[src/rtl/sd_cmd_phy.sv]
// SD CMD-line engine: builds a CRC7-protected 48-bit command frame, shifts it out on
// tx_tick, then captures and checks the card response sampled on rx_tick.
module sd_cmd_phy #(
    parameter int RESP_TIMEOUT = 64,
    parameter int GAP_TICKS    = 8
) (
    input  logic         clk,
    input  logic         rst,
    input  logic         tx_tick,
    input  logic         rx_tick,
    input  logic         cmd_valid,
    output logic         cmd_ready,
    input  logic [5:0]   cmd_index,
    input  logic [31:0]  cmd_arg,
    input  logic [1:0]   resp_type,
    output logic         resp_valid,
    output logic [135:0] resp_data,
    output logic         resp_crc_err,
    output logic         resp_timeout,
    output logic         busy,
    output logic         cmd_out,
    output logic         cmd_oe,
    input  logic         cmd_in
);
    localparam int WW = $clog2(RESP_TIMEOUT + 1);
    localparam int GW = $clog2(GAP_TICKS + 1);

    typedef enum logic [2:0] {IDLE, TX, WAIT_START, RX, GAP} state_t;

    state_t         state_q, state_d;
    logic [47:0]    frame_q, frame_d;
    logic [7:0]     cnt_q, cnt_d;
    logic [WW-1:0]  wait_q, wait_d;
    logic [GW-1:0]  gap_q, gap_d;
    logic [1:0]     rtype_q, rtype_d;
    logic [134:0]   cap_q, cap_d;
    logic [6:0]     crc_q, crc_d;
    logic [135:0]   data_q, data_d;
    logic           rvalid_q, rvalid_d;
    logic           crcerr_q, crcerr_d;
    logic           tmo_q, tmo_d;
    logic           out_q, out_d;
    logic           oe_q, oe_d;
    logic [7:0]     nbits, hi, pos;

    function automatic logic [6:0] crc7_step(input logic [6:0] c, input logic b);
        logic fb;
        fb = c[6] ^ b;
        return {c[5:0], 1'b0} ^ (fb ? 7'h09 : 7'h00);
    endfunction

    function automatic logic [6:0] crc7_40(input logic [39:0] d);
        logic [6:0] c;
        c = '0;
        for (int i = 39; i >= 0; i--) c = crc7_step(c, d[i]);
        return c;
    endfunction

    always_ff @(posedge clk or posedge rst) begin
        if (rst) begin
            state_q  <= IDLE;
            frame_q  <= '0;
            cnt_q    <= '0;
            wait_q   <= '0;
            gap_q    <= '0;
            rtype_q  <= '0;
            cap_q    <= '0;
            crc_q    <= '0;
            data_q   <= '0;
            rvalid_q <= 1'b0;
            crcerr_q <= 1'b0;
            tmo_q    <= 1'b0;
            out_q    <= 1'b1;
            oe_q     <= 1'b0;
        end else begin
            state_q  <= state_d;
            frame_q  <= frame_d;
            cnt_q    <= cnt_d;
            wait_q   <= wait_d;
            gap_q    <= gap_d;
            rtype_q  <= rtype_d;
            cap_q    <= cap_d;
            crc_q    <= crc_d;
            data_q   <= data_d;
            rvalid_q <= rvalid_d;
            crcerr_q <= crcerr_d;
            tmo_q    <= tmo_d;
            out_q    <= out_d;
            oe_q     <= oe_d;
        end
    end

    always_comb begin
        state_d  = state_q;
        frame_d  = frame_q;
        cnt_d    = cnt_q;
        wait_d   = wait_q;
        gap_d    = gap_q;
        rtype_d  = rtype_q;
        cap_d    = cap_q;
        crc_d    = crc_q;
        data_d   = data_q;
        rvalid_d = 1'b0;
        crcerr_d = crcerr_q;
        tmo_d    = tmo_q;
        out_d    = out_q;
        oe_d     = oe_q;
        nbits    = (rtype_q == 2'b10) ? 8'd136 : 8'd48;
        hi       = (rtype_q == 2'b10) ? 8'd127 : 8'd47;
        pos      = nbits - 8'd1 - cnt_q;
        case (state_q)
            IDLE: begin
                if (cmd_valid) begin
                    frame_d = {2'b01, cmd_index, cmd_arg,
                               crc7_40({2'b01, cmd_index, cmd_arg}), 1'b1};
                    rtype_d = resp_type;
                    cnt_d   = '0;
                    state_d = TX;
                end
            end
            TX: begin
                if (tx_tick) begin
                    if (cnt_q == 8'd48) begin
                        out_d   = 1'b1;
                        oe_d    = 1'b0;
                        cnt_d   = '0;
                        wait_d  = '0;
                        gap_d   = '0;
                        cap_d   = '0;
                        crc_d   = '0;
                        state_d = (rtype_q == 2'b00) ? GAP : WAIT_START;
                    end else begin
                        out_d   = frame_q[47];
                        oe_d    = 1'b1;
                        frame_d = {frame_q[46:0], 1'b1};
                        cnt_d   = cnt_q + 8'd1;
                    end
                end
            end
            WAIT_START: begin
                // The start bit is zero, so it leaves the zero-initialised CRC untouched.
                if (rx_tick) begin
                    if (!cmd_in) begin
                        cnt_d   = 8'd1;
                        state_d = RX;
                    end else if (wait_q == WW'(RESP_TIMEOUT - 1)) begin
                        rvalid_d = 1'b1;
                        tmo_d    = 1'b1;
                        crcerr_d = 1'b0;
                        data_d   = '0;
                        state_d  = GAP;
                    end else begin
                        wait_d = wait_q + WW'(1);
                    end
                end
            end
            RX: begin
                if (rx_tick) begin
                    cap_d = {cap_q[133:0], cmd_in};
                    cnt_d = cnt_q + 8'd1;
                    if (pos >= 8'd8 && pos <= hi) crc_d = crc7_step(crc_q, cmd_in);
                    // Last bit: CRC over the covered range is final, bits 7:1 sit in cap_q[6:0].
                    if (cnt_q == nbits - 8'd1) begin
                        rvalid_d = 1'b1;
                        tmo_d    = 1'b0;
                        data_d   = {cap_q, cmd_in};
                        crcerr_d = !cmd_in || (rtype_q != 2'b11 && crc_q != cap_q[6:0]);
                        state_d  = GAP;
                    end
                end
            end
            GAP: begin
                if (tx_tick) begin
                    if (gap_q == GW'(GAP_TICKS - 1)) state_d = IDLE;
                    else gap_d = gap_q + GW'(1);
                end
            end
            default: state_d = IDLE;
        endcase
    end

    assign cmd_ready    = (state_q == IDLE);
    assign busy         = (state_q != IDLE);
    assign resp_valid   = rvalid_q;
    assign resp_data    = data_q;
    assign resp_crc_err = crcerr_q;
    assign resp_timeout = tmo_q;
    assign cmd_out      = out_q;
    assign cmd_oe       = oe_q;
endmodule

[config.mk]
export PLATFORM = asap7
export DESIGN_NAME = sd_cmd_phy
export DESIGN_NICKNAME = d
export VERILOG_FILES = /design/src/rtl/sd_cmd_phy.sv
export SDC_FILE = /design/constraint.sdc
export NUM_CORES = 1
export LEC_CHECK = 0
export BUFFER_PORTS_ARGS = -buffer_cell BUFx2_ASAP7_75t_R
export CAP_MARGIN = 30
export CELL_PAD_IN_SITES_DETAIL_PLACEMENT = 0
export CELL_PAD_IN_SITES_GLOBAL_PLACEMENT = 1
export CORE_MARGIN = 1.2
export CORE_UTILIZATION = 53
export CORNER = TC
export DETAILED_ROUTE_END_ITERATION = 10
export PLACE_DENSITY_LB_ADDON = 0.15
export SYNTH_ARGS = -nofsm -noshare
export SYNTH_HDL_FRONTEND = slang
export SYNTH_SLANG_ARGS = --single-unit
[constraint.sdc]
# times in ps, capacitances in fF
create_clock -name clk -period 4230 [get_ports clk]
set_input_delay 634.5 -clock clk [delete_from_list [all_inputs] [get_ports clk]]
set_output_delay 634.5 -clock clk [all_outputs]
set_load 2 [all_outputs]
* Word level (Yosys, flattened, before mapping)
Index checks and enable logic that the tools add are counted. W data, S select, Z words.
Word-level totals: flip-flop bits (word level) 355, output and inout port bits 143, word-level logic and storage cells 256
Cells by class: $add $sub $neg 5, order comparisons 2, equality and inequality tests 27, multiplexer cells 108, bitwise operators 77, reduce and logical (&&, ||, !) cells 23
Operators with widths (count):
- $mux W136 | 5
- $mux W135 | 3
- $pmux W136 S2 | 1
- $pmux W135 S2 | 1
- $xor A7 B4 Y7 | 37
- $mux W4 | 43
- $mux W48 | 3
- $pmux W48 S2 | 1
- $mux W7 | 8
- $mux W8 | 7
- $xor A1 B1 Y1 | 36
- $mux W3 | 11
- $ne A2 B2 Y1 const B | 16
- $pmux W8 S4 | 1
- $pmux W7 S2 | 2
- $reduce_and A6 Y1 | 3
- $mux W1 | 17
- $pmux W3 S5 | 1
- $reduce_and A5 Y1 | 2
- $reduce_bool A2 Y1 | 5
- $reduce_and A9 Y1 | 1
- $add A8 B1 Y8 const B | 1
- $eq A8 B6 Y1 const B | 1
- $eq A8 B8 Y1 | 1
- 28 further kinds | 35

* Longest topological paths before layout
Gate-level depths: netlist (run 1).
word-level depth 111, gate-level depth with buffers 11

* Worst setup path after synthesis (run 1)
Ideal clock, no wire load.
path kind input-to-reg, start point input cmd_index[1], end point register frame_q[7], library setup time 26.7 ps, arrival time 936.4 ps, data required time 4203.3 ps, slack 3266.9 ps, cell stages on the path 10, buffers on the path 0, cells stage by stage XOR2x2 XNOR2x2 XOR2x2 XNOR2x2 XNOR2x1 XNOR2x2 XNOR2x2 XNOR2x1 AO21x1 OAI21x1
Between the ends: word-level cells in the longest chain between the ends 50, elaborated cells on any way between the ends 70, classes of those cells mux: 19; bitwise: 51
Ends and longest elaborated chain:
- from (decl) | line 13 | input logic [5:0] cmd_index,
- $xor A1 B1 Y1 (*) | line 48 | fb = c[6] ^ b;
- $mux W4 (*) | line 49 | return {c[5:0], 1'b0} ^ (fb ? 7'h09 : 7'h00);
- $xor A7 B4 Y7 (*) (4 in a row) | line 49
- $xor A1 B1 Y1 or $xor A7 B4 Y7 (tied branches) | line 48, 49
- $mux W4 or $xor A7 B4 Y7 (tied branches) | line 49
- $xor A7 B4 Y7 (*) (4 in a row) | line 49
- $xor A1 B1 Y1 or $xor A7 B4 Y7 (tied branches) | line 48, 49
- $mux W4 or $xor A7 B4 Y7 (tied branches) | line 49
- (+16 left out)
- $xor A1 B1 Y1 or $xor A7 B4 Y7 (tied branches) | line 48, 49
- $mux W4 or $xor A7 B4 Y7 (tied branches) | line 49
- $xor A7 B4 Y7 (*) (7 in a row) | line 49
- $xor A1 B1 Y1 or $xor A7 B4 Y7 (tied branches) | line 48, 49
- $mux W4 or $xor A7 B4 Y7 (tied branches) | line 49
- $xor A7 B4 Y7 (*) (7 in a row) | line 49
- $mux W48 (*) | line 113 | if (cmd_valid) begin
- $pmux W48 S2 (*) | line 111 | case (state_q)
- to (signal assigned) | line 77 | frame_q <= frame_d;
- to (decl) | line 31 | logic [47:0] frame_q, frame_d;
Mark *: on every way between the ends. The rest lies on a longest branch, timed or not. The select of a mux whose other input is x is not followed. A chain may end at the register's enable or synchronous reset.

* Final worst setup path (run 1)
start point input rx_tick, end point register cap_q[122]
Between the ends: word-level cells in the longest chain between the ends 2
Ends and longest elaborated chain:
- from (decl) | line 10 | input logic rx_tick,
- $ne A2 B2 Y1 (no line)
- $reduce_and A4 Y1 (no line)
- to (signal assigned) | line 82 | cap_q <= cap_d;
- to (decl) | line 36 | logic [134:0] cap_q, cap_d;
No other way between the ends.

==> qor.txt, run 1 <==
RSZ-0062 raised after global routing -> false
maxcap violations -> 0
Syn-to-layout area delta -> 15.4%
crit share post-route -> 22.2%
final instance count without filler cells -> 2,105
DRT antenna net count -> 0
count leader, synth -> DFFASRHQNx1
vias -> 15,400
GPL Wtd Cong -> 0.539
final setup TNS -> 0 ps
M2 wire length -> 1710 um
PD cells -> 1350 nW/um2
violated checks -> max-slew violations
dominant cells by area after synthesis -> DFFASRHQNx1, OAI21x1, OR3x1, OAI22x1, XNOR2x2
first-pass GRT wire length -> 7200 um
status -> finished, violations left
initial core utilization -> 54.2%
Register-to-Register Path Depth -> 10
crit end category -> flip-flop
Hold Vio Cnt, Final -> 0
# port buffers -> 188
post-CTS setup buffers -> 0
Max clock buf depth -> 3
CTS clk-pin slew, worst paths -> 16 ps
CTS Buf Count -> 20
kind of critical path -> input pin to flip-flop
minimum clock period -> 940 ps
slew margin rel. -> -16.1%
Post-synth top cells -> DFFASRHQNx1, OAI21x1, OR3x1
cells after synthesis -> 1,458
Slew Limit Fails -> 154
post-CTS sizing -> 0
M4 wire len -> 391 um
clock insertion delay at the later pin of the skew report -> 92 ps
die area -> 569 um2
Nets -> 1,981
CTS tree -> built
reg-to-reg slack, setup -> 3685 ps
Total Routing Usage GR -> 9.27%
clock sinks -> 355
Max VDD drop -> 0.713 mV
Max Clock Freq -> 1060 MHz
share of cells above drive strength 1 -> 20.0%
CP Launch Type -> input pin
hold_buf cts -> 0
Avg WL per Cell -> 2.10 um
Worst path max stage delay -> 83 ps
largest net degree at the start of global routing -> 174
Synth Register Bits -> 355
Worst-Margin Slew -> 372 ps
DP Wirelength -> 2940 um
Hold Path End -> frame_q[47]
Top FF cell, synth -> DFFASRHQNx1
drt total wl -> 4420 um
Synth area leader -> DFFASRHQNx1
vias in the first global route -> 13,900
antenna cells -> 0
Site Rows -> 78
min-delay worst type -> flip-flop to flip-flop
DR vias/cell -> 7.31
Async SR Flop Fraction -> 100%
Worst EP arrival -> 1001 ps
setup violators final -> 0
drt drc -> 0
R2R Path End -> cap_q[122]
most frequent CP cell -> OR3x1
M3 wire length -> 2210 um
worst path required time -> 4291 ps
Initial DRT Pass Iterations -> 4
Seq/Total Area, Yosys -> 55.1%
DR iter-0 viols -> 529
clk root buf -> BUFx8
Synth cell types -> 30
Crit-path slowest cell -> BUFx3
Core ar. -> 450 um2
Fin Hold WS -> 55.1 ps
grt ovf -> 0
I/O pin count -> 189
mapped cell area -> 244 um2
Fin Clk Skew -> 10.4 ps
crit-path cells -> BUFx2 > NOR2x1 > OR3x1 > OR2x2 > BUFx3 > BUFx16f > OR3x1 > OAI21x1
post-synth top area share -> 55.1%
Hold Crit Depth -> 1
reg-to-reg critical path startpoint -> cnt_q[5]
HP Start -> frame_q[47]
Pleak -> 0.188 uW
Die Y-Extent -> 23.9 um
synth warn -> 1
worst-path maximum fanout -> 52
Syn Area/Cell -> 0.167 um2
placed cells -> 2,067
Horiz. Die Dim -> 23.9 um
CTS HTree Levels -> 1
layout by cell type (no fill, tap or decap), types with 3 or more instances in the layout:
| cell | n |
|---|---|
| DFFASRHQNx1 | 355 |
| XNOR2x2 | 52 |
| INVx4 | 4 |
| XOR2x1 | 5 |
| OR2x2 | 9 |
| XOR2x2 | 19 |
| NOR2x1 | 3 |
| BUFx2 | 191 |
| OR4x1 | 3 |
| BUFx3 | 7 |
| TIEHIx1 | 355 |
| OR3x1 | 192 |
| OAI21x1 | 193 |
| BUFx16f | 19 |
| INVx1 | 170 |
| BUFx8 | 8 |
| AO32x1 | 3 |
| OA211x2 | 44 |
| AND2x2 | 8 |
| AOI21x1 | 44 |
| AND4x1 | 6 |
| NAND2x1 | 52 |
| BUFx24 | 3 |
| OA21x2 | 16 |
| BUFx10 | 6 |
| XNOR2x1 | 18 |
| AND3x1 | 18 |
| AO21x1 | 36 |
| OAI22x1 | 98 |
registers in the layout, indices dropped and copies added, names as in the netlist:
| signal | count |
|---|---|
| resp_data | 136 |
| cap_q | 135 |
| frame_q | 48 |
| cnt_q | 8 |
| crc_q | 7 |
| wait_q | 7 |
| gap_q | 4 |
| state_q | 3 |
| rtype_q | 2 |
| cmd_oe | 1 |
| cmd_out | 1 |
| resp_crc_err | 1 |
| resp_timeout | 1 |
| resp_valid | 1 |
cell families (layout without fill, tap and decap cells):
group / Yosys count / in the layout / share of synthesized area (%)
other: 1 / 355 / 0.0179
buffers and inverters: 275 / 412 / 6.19
and+or+nand+nor: 293 / 293 / 10.6
AOI/OAI and AO/OA: 440 / 440 / 21.8
xor gates and xnor gates: 94 / 94 / 6.31
DFF: 355 / 355 / 55.1
cell type report:
cell class	count	area (um2)
Fill cell	2401	169
Tap cell	156	4.55
Timing Repair Buffer	204	16.9
Clock inverter	5	0.437
Tie cell	355	15.5
Multi-Input combinational cell	827	94.4
Sequential cell	355	135
Clock buffer	31	7.80
Inverter	172	7.58
power by group:
part	internal [uW]	leakage, uW	switching, uW
logic	72.6	0.120	89.2
registers	120	0.0551	26.2
clock network	38.7	0.0124	34.2
total	231	0.188	150
per-stage QoR:
stage               setup slack, ps  instance area, um2  power [uW]  util [%]
floorplan                      2250                 260         275         -
global placement               3223                 272         306      60.4
detailed placement             3218                 273         310      60.5
CTS                            3305                 281         382      62.4
global route                   3282                 282         395      62.6
finish                         3290                 282         381      62.6
worst max-delay path by stage:
stage / start / cells past startpoint / slack, ps / to
floorplan: rst / 1 / 2250 / cmd_out
global placement: rx_tick / 7 / 3223 / cap_q[116]
global route: rx_tick / 8 / 3282 / cap_q[121]
detailed placement: rx_tick / 8 / 3218 / cap_q[122]
finish: rx_tick / 8 / 3290 / cap_q[122]
CTS: rx_tick / 8 / 3305 / cap_q[83]
per-layer routing:
layer	share of wire, %	GRT usage (%)
M5	2.6	1.55
M2	39	23.6
M6	0	0
M4	8.8	1.81
M7	0	0
M3	50	18.7
critical path, delay by kind of cell:
kind,cells,cell delay (ps)
compound gates,1,9
simple gates,4,170
buf+inv,3,152
No activity file was read; power rests on OpenSTA's default activity.
==> run 2: changes to the inputs <==
Settings changed: CORE_UTILIZATION 53 to 45.
Clock period 4230 ps to 830 ps, I/O delays scaled along.
==> qor.txt, run 2 (synthesized netlist as in run 1, its figures left out) <==
dpl cell area -> 273 um2 (about the same)
RSZ-0062 raised after global routing -> false (unchanged)
initial core utilization -> 45.8% (was 54.2%)
Nets -> 1,981 (unchanged)
antenna cells -> 0 (unchanged)
crit-path cells -> INVx1 > OR3x1 > BUFx10 > AO21x1 > AND3x1 > NAND2x1 > BUFx3 > INVx2 > OAI21x1 (was BUFx2 > NOR2x1 > OR3x1 > OR2x2 > BUFx3 > BUFx16f > OR3x1 > OAI21x1)
Worst EP arrival -> 607 ps (was 1001 ps)
Total Routing Usage GR -> 8.24% (was 9.27%)
reg-to-reg critical path startpoint -> state_q[2] (was cnt_q[5])
min-delay worst type -> input pin to asynchronous set/reset pin (was flip-flop to flip-flop)
hold_buf cts -> 0 (unchanged)
multi-input logic area -> 94.4 um2 (unchanged)
Setup WS pre-CTS -> 269 ps (was 3218 ps)
violated checks -> max-slew violations (unchanged)
largest net degree at the start of global routing -> 188 (was 174)
worst setup path start -> state_q[2] (was rx_tick)
Max Clock Freq -> 1830 MHz
clock insertion delay at the later pin of the skew report -> 91 ps (was 92 ps)
final setup TNS -> 0 ps (unchanged)
max reg flops -> 136 (unchanged)
# port buffers -> 188 (unchanged)
DP Wirelength -> 2990 um (was 2940 um)
Horiz. Die Dim -> 25.7 um (was 23.9 um)
post-CTS sizing -> 0 (unchanged)
crit end category -> flip-flop (unchanged)
vias in the first global route -> 14,000 (was 13,900)
CTS Buf Count -> 20 (unchanged)
cell area after layout -> 281 um2 (was 282 um2)
grt ovf -> 0 (unchanged)
status -> finished, violations left (unchanged)
DRT antenna net count -> 0 (unchanged)
Core ar. -> 533 um2 (was 450 um2)
worst-path maximum fanout -> 88 (was 52)
Setup WS post-layout -> 283 ps (was 3290 ps)
Max clock buf depth -> 3 (unchanged)
Crit-path slowest cell -> INVx2 (was BUFx3)
Slew Limit Fails -> 29 (was 154)
vias -> 15,300 (was 15,400)
first-pass GRT wire length -> 7390 um (was 7200 um)
Hold Vio Cnt, Final -> 0 (unchanged)
Final Util -> 52.8% (was 62.6%)
Filler Cell Count -> 2,800 (was 2,401)
worst path required time -> 891 ps (was 4291 ps)
kind of critical path -> flip-flop to flip-flop (was input pin to flip-flop)
drt total wl -> 4600 um (was 4420 um)
Worst path max stage delay -> 109 ps (was 83 ps)
Initial DRT Pass Iterations -> 4 (unchanged)
GPL Wtd Cong -> 0.540 (was 0.539)
clock sinks -> 355 (unchanged)
Top delay family on crit path -> buffers and inverters (was simple AND/OR/NAND/NOR gates)
Die Y-Extent -> 25.7 um (was 23.9 um)
Pleak -> 0.185 uW (was 0.188 uW)
Site Rows -> 85 (was 78)
clk root buf -> BUFx8 (unchanged)
DR iter-0 viols -> 358 (was 529)
die area -> 660 um2 (was 569 um2)
commonest cells after routing, fill and taps aside -> DFFASRHQNx1, TIEHIx1, OAI21x1 (unchanged)
CTS clk-pin slew, worst paths -> 17 ps (was 16 ps)
CP bufs+invs -> 4 (was 3)
I/O pin count -> 189 (unchanged)
post-CTS setup buffers -> 0 (unchanged)
minimum clock period -> 547 ps
slew margin rel. -> -9.94% (was -16.1%)
setup violators final -> 0 (unchanged)
maxcap violations -> 0 (unchanged)
CTS tree -> built (unchanged)
crit share post-route -> 65.9%
share of cells above drive strength 1 -> 19.9% (was 20.0%)
Max VDD drop -> 2.95 mV (was 0.713 mV)
DR vias/cell -> 7.23 (was 7.31)
FF/Latch Area -> 135 um2 (unchanged)
drt drc -> 0 (unchanged)
PD cells -> 6820 nW/um2 (was 1350 nW/um2)
Worst-Margin Slew -> 352 ps (was 372 ps)
Avg WL per Cell -> 2.17 um (was 2.10 um)
Fin Clk Skew -> 8.89 ps (was 10.4 ps)
CTS HTree Levels -> 1 (unchanged)
CP Launch Type -> flip-flop (was input pin)
Syn-to-layout area delta -> 15.2% (was 15.4%)
run 2: cell types whose count changed in the layout (fill, tap and decap cells not counted), sizes merged:
cell / before / now
BUF: 235 / 230
INV: 177 / 180
run 2: cell type report:
type,count,area share (%)
flip-flops and latches,355,47.9
multi-input cells,827,33.6
repair buffers,204,5.87
tie cells,355,5.52
inverters,172,2.72
clock buffers,26,2.50
well taps,170,1.76
clock inverters,8,0.228
run 2: worst paths after layout:
| kind | end | slack [ps] | cells after the start |
|---|---|---|---|
| max | resp_data[132] | 283 | 9 |
| min | frame_q[10] | 40 | 2 |
| max reg2reg | resp_data[132] | 283 | 9 |
| min reg2reg | resp_data[58] | 55 | 1 |
| max in group asynchronous | cap_q[64] | 628 | 3 |
| min in group clk | resp_data[58] | 55 | 1 |
run 2: worst register-to-register path: cells and delay by family, from the launching register on:
kind,cells,stage delay (ps)
AOI/OAI and AO/OA,2,94
buffers and inverters,4,249
DFF,1,92
and+or+nand+nor,3,82
run 2: power by group:
| part | internal (uW) | total (uW) | switching, uW |
|---|---|---|---|
| logic | 362 | 817 | 455 |
| registers | 610 | 743 | 133 |
| clock network | 182 | 358 | 176 |
run 2: per-stage QoR:
step	instances	hold WS [ps]	power, uW
after floorplan	1812	53.8	1400
after global placement	2080	56.0	1570
after detailed placement	2081	55.6	1580
after CTS	2115	42.7	1930
after global routing	2117	34.3	2000
final	2117	39.7	1920
run 2: routing by layer:
layer / wire length [um] / GRT usage [%]
M5: 99 / 1.39
M3: 2320 / 17.0
M6: 0 / 0
M2: 1870 / 20.1
M4: 311 / 1.73
M7: 0 / 0
==> run 3: changes to the inputs <==
Settings changed: ABC_AREA set to 1, CORE_UTILIZATION 45 to 44.
Clock period 830 ps to 500 ps, I/O delays scaled along.
==> qor.txt, run 3 <==
reg-to-reg slack, setup -> 32 ps (was 283 ps)
main combinational cell family by area after synthesis -> simple AND/OR/NAND/NOR gates (was compound AO/OA/AOI/OAI gates)
setup violators final -> 0 (unchanged)
Initial DRT Pass Iterations -> 4 (unchanged)
worst-path maximum fanout -> 139 (was 88)
Filler Cell Count -> 3,246 (was 2,800)
Core ar. -> 597 um2 (was 533 um2)
grt ovf -> 0 (unchanged)
post-synth top area share -> 50.5% (was 55.1%)
# port buffers -> 188 (unchanged)
cells after synthesis -> 1,928 (was 1,458)
die area -> 730 um2 (was 660 um2)
crit share post-route -> 93.5% (was 65.9%)
Max VDD drop -> 7.72 mV (was 2.95 mV)
vias in the first global route -> 16,800 (was 14,000)
maxcap violations -> 0 (unchanged)
worst path required time -> 579 ps (was 891 ps)
drt drc -> 0 (unchanged)
slew margin rel. -> 32.2% (was -9.94%)
GPL Wtd Cong -> 0.545 (was 0.540)
FF/Latch Area -> 135 um2 (unchanged)
drt total wl -> 5530 um (was 4600 um)
clock sinks -> 355 (unchanged)
share of cells above drive strength 1 -> 20.7% (was 19.9%)
Top delay family on crit path -> simple AND/OR/NAND/NOR gates (was buffers and inverters)
Simple-Gate Fraction of Synth Area -> 18.8% (was 10.6%)
CTS clk-pin slew, worst paths -> 17 ps (about the same)
first-pass GRT wire length -> 8770 um (was 7390 um)
RSZ-0062 raised after global routing -> false (unchanged)
Die Y-Extent -> 27.0 um (was 25.7 um)
crit-path cells -> NOR2x1 > AND2x2 > AND3x1 > NAND2x1 > NOR2x1 > INVx1 > OA21x2 > OR4x1 > BUFx10 > AND2x2 > AO21x1 (was INVx1 > OR3x1 > BUFx10 > AO21x1 > AND3x1 > NAND2x1 > BUFx3 > INVx2 > OAI21x1)
Max clock buf depth -> 3 (unchanged)
multi-input logic area -> 107 um2 (was 94.4 um2)
clk root buf -> BUFx8 (unchanged)
Worst path max stage delay -> 75 ps (was 109 ps)
compound-gate portion of the synthesized area -> 16.9% (was 21.8%)
Fin Hold WS -> 16.4 ps (was 39.7 ps)
Site Rows -> 90 (was 85)
Syn-to-layout area delta -> 14.1% (was 15.2%)
vias -> 18,400 (was 15,300)
Top FF cell, synth -> DFFASRHQNx1 (unchanged)
Max Clock Freq -> 2140 MHz (was 1830 MHz)
Worst EP arrival -> 547 ps (was 607 ps)
Seq/Total Area, Yosys -> 50.5% (was 55.1%)
PD cells -> 9010 nW/um2 (was 6820 nW/um2)
CP Launch Type -> flip-flop (unchanged)
mapped cell area -> 267 um2 (was 244 um2)
Total Routing Usage GR -> 8.91% (was 8.24%)
dominant cells by area after synthesis -> DFFASRHQNx1, AO21x1, AND3x1, INVx1, AND2x2 (was DFFASRHQNx1, OAI21x1, OR3x1, OAI22x1, XNOR2x2)
commonest cells after routing, fill and taps aside -> DFFASRHQNx1, TIEHIx1, INVx1 (was DFFASRHQNx1, TIEHIx1, OAI21x1)
CTS HTree Levels -> 1 (unchanged)
count leader, synth -> DFFASRHQNx1 (unchanged)
R2R Path End -> resp_data[65] (was resp_data[132])
Register-to-Register Path Depth -> 11 (was 9)
adder-cell share of the synthesized area -> 0% (unchanged)
synth warn -> 1 (unchanged)
Fin Clk Skew -> 11.6 ps (was 8.89 ps)
Worst-Margin Slew -> 217 ps (was 352 ps)
post-CTS sizing -> 0 (unchanged)
DRT antenna net count -> 0 (unchanged)
minimum clock period -> 468 ps (was 547 ps)
Synth cell types -> 37 (was 30)
Hold Vio Cnt, Final -> 0 (unchanged)
I/O pin count -> 189 (unchanged)
status -> completed (was finished, violations left)
Pleak -> 0.226 uW (was 0.185 uW)
Synth area leader -> DFFASRHQNx1 (unchanged)
clock insertion delay at the later pin of the skew report -> 92 ps (was 91 ps)
kind of critical path -> flip-flop to flip-flop (unchanged)
CP bufs+invs -> 2 (was 4)
antenna cells -> 0 (unchanged)
Slew Limit Fails -> 0 (was 29)
Async SR Flop Fraction -> 100% (unchanged)
min-delay worst type -> input pin to asynchronous set/reset pin (unchanged)
initial core utilization -> 44.6% (was 45.8%)
crit end category -> flip-flop (unchanged)
Post-synth top cells -> DFFASRHQNx1, INVx1, AO21x1 (was DFFASRHQNx1, OAI21x1, OR3x1)
CTS tree -> built (unchanged)
max reg flops -> 136 (unchanged)
DP Wirelength -> 3510 um (was 2990 um)
reg-to-reg critical path startpoint -> wait_q[0] (was state_q[2])
Synth Register Bits -> 355 (unchanged)
DR vias/cell -> 7.08 (was 7.23)
XOR/XNOR Fraction of Synth Area -> 4.65% (was 6.31%)
CTS Buf Count -> 21 (was 20)
Avg WL per Cell -> 2.13 um (was 2.17 um)
DR iter-0 viols -> 581 (was 358)
Crit-path slowest cell -> DFFASRHQNx1 (was INVx2)
Syn Area/Cell -> 0.138 um2 (was 0.167 um2)
Nets -> 2,450 (was 1,981)
Final Util -> 51.0% (was 52.8%)
Horiz. Die Dim -> 27.0 um (was 25.7 um)
largest net degree at the start of global routing -> 140 (was 188)
## run 3: cell types whose count changed after synthesis, sizes merged, moves of 40 or more
cell / previous run / this run
OAI21: 193 / 24
OR3: 192 / 27
AO21: 36 / 311
AND3: 18 / 295
AND2: 8 / 117
OAI22: 98 / 3
XOR2: 24 / 64
INV: 172 / 346
XNOR2: 70 / 12
## run 3: area by class of cell
type                            instances  share of cell area [%]
Tap cell                              180                    1.73
Clock inverter                          4                   0.101
Timing Repair Buffer                  223                    5.77
Tie cell                              355                    5.10
Clock buffer                           33                    2.69
Inverter                              346                    5.06
Multi-Input combinational cell       1102                    35.3
Sequential cell                       355                    44.2
## run 3: worst register-to-register path, stage by stage (launching register included)
cell,delay (ps)
DFFASRHQNx1,75
NOR2x1,28
AND2x2,31
AND3x1,37
NAND2x1,17
NOR2x1,12
INVx1,14
OA21x2,25
OR4x1,49
BUFx10,43
AND2x2,101
AO21x1,23
## run 3: per-layer routing
layer,global-route usage [%],routed length [um],vias to the layer above
M7,0,0,-
M6,0,0,0
M5,1.11,92,0
M4,1.75,475,128
M3,18.1,2690,999
M2,22.6,2270,10500
M1,-,-,6760
## run 3: cell families after synthesis
kind of cell | after synthesis
compound gates | 462
xor+xnor | 76
buf+inv | 470
flops | 355
other cells | 1
simple gates | 564
## run 3: how the worst max path moves through the flow
stage | start | end | slack (ps) | cells past startpoint
CTS | state_q[2] | wait_q[4] | 45 | 9
global placement | cmd_index[4] | frame_q[4] | -2 | 17
global route | rtype_q[0] | resp_data[39] | 16 | 11
finish | wait_q[0] | resp_data[65] | 32 | 11
detailed placement | cmd_index[4] | frame_q[4] | -11 | 17
floorplan | cmd_index[5] | frame_q[7] | 22 | 15
## run 3: report_power, final
group          total [uW]  switching, uW  internal (uW)
Combinational        1410            838            568
Sequential            699           61.6            638
Clock                 637            296            341
Total                2740           1200           1550
## run 3: per-stage QoR
stage                     std cells  setup slack, ps  TNS (ps)  power [uW]  cell area [um2]
after floorplan                2282             21.9         0        1960              282
after global placement         2560            -1.95     -4.91        2100              296
after detailed placement       2560            -10.9     -27.6        2120              296
after CTS                      2598             45.3         0        2750              304
after global routing           2598             16.2         0        2860              304
final                          2598             32.3         0        2740              304
## run 3: what timing repair did
| item | CTS | global route |
|---|---|---|
| endpoints found under the setup margin | 0 | 0 |
| setup buffers | 0 | 0 |
| hold endpoints to repair | 15 | 0 |
| hold buffers | 1 | 0 |
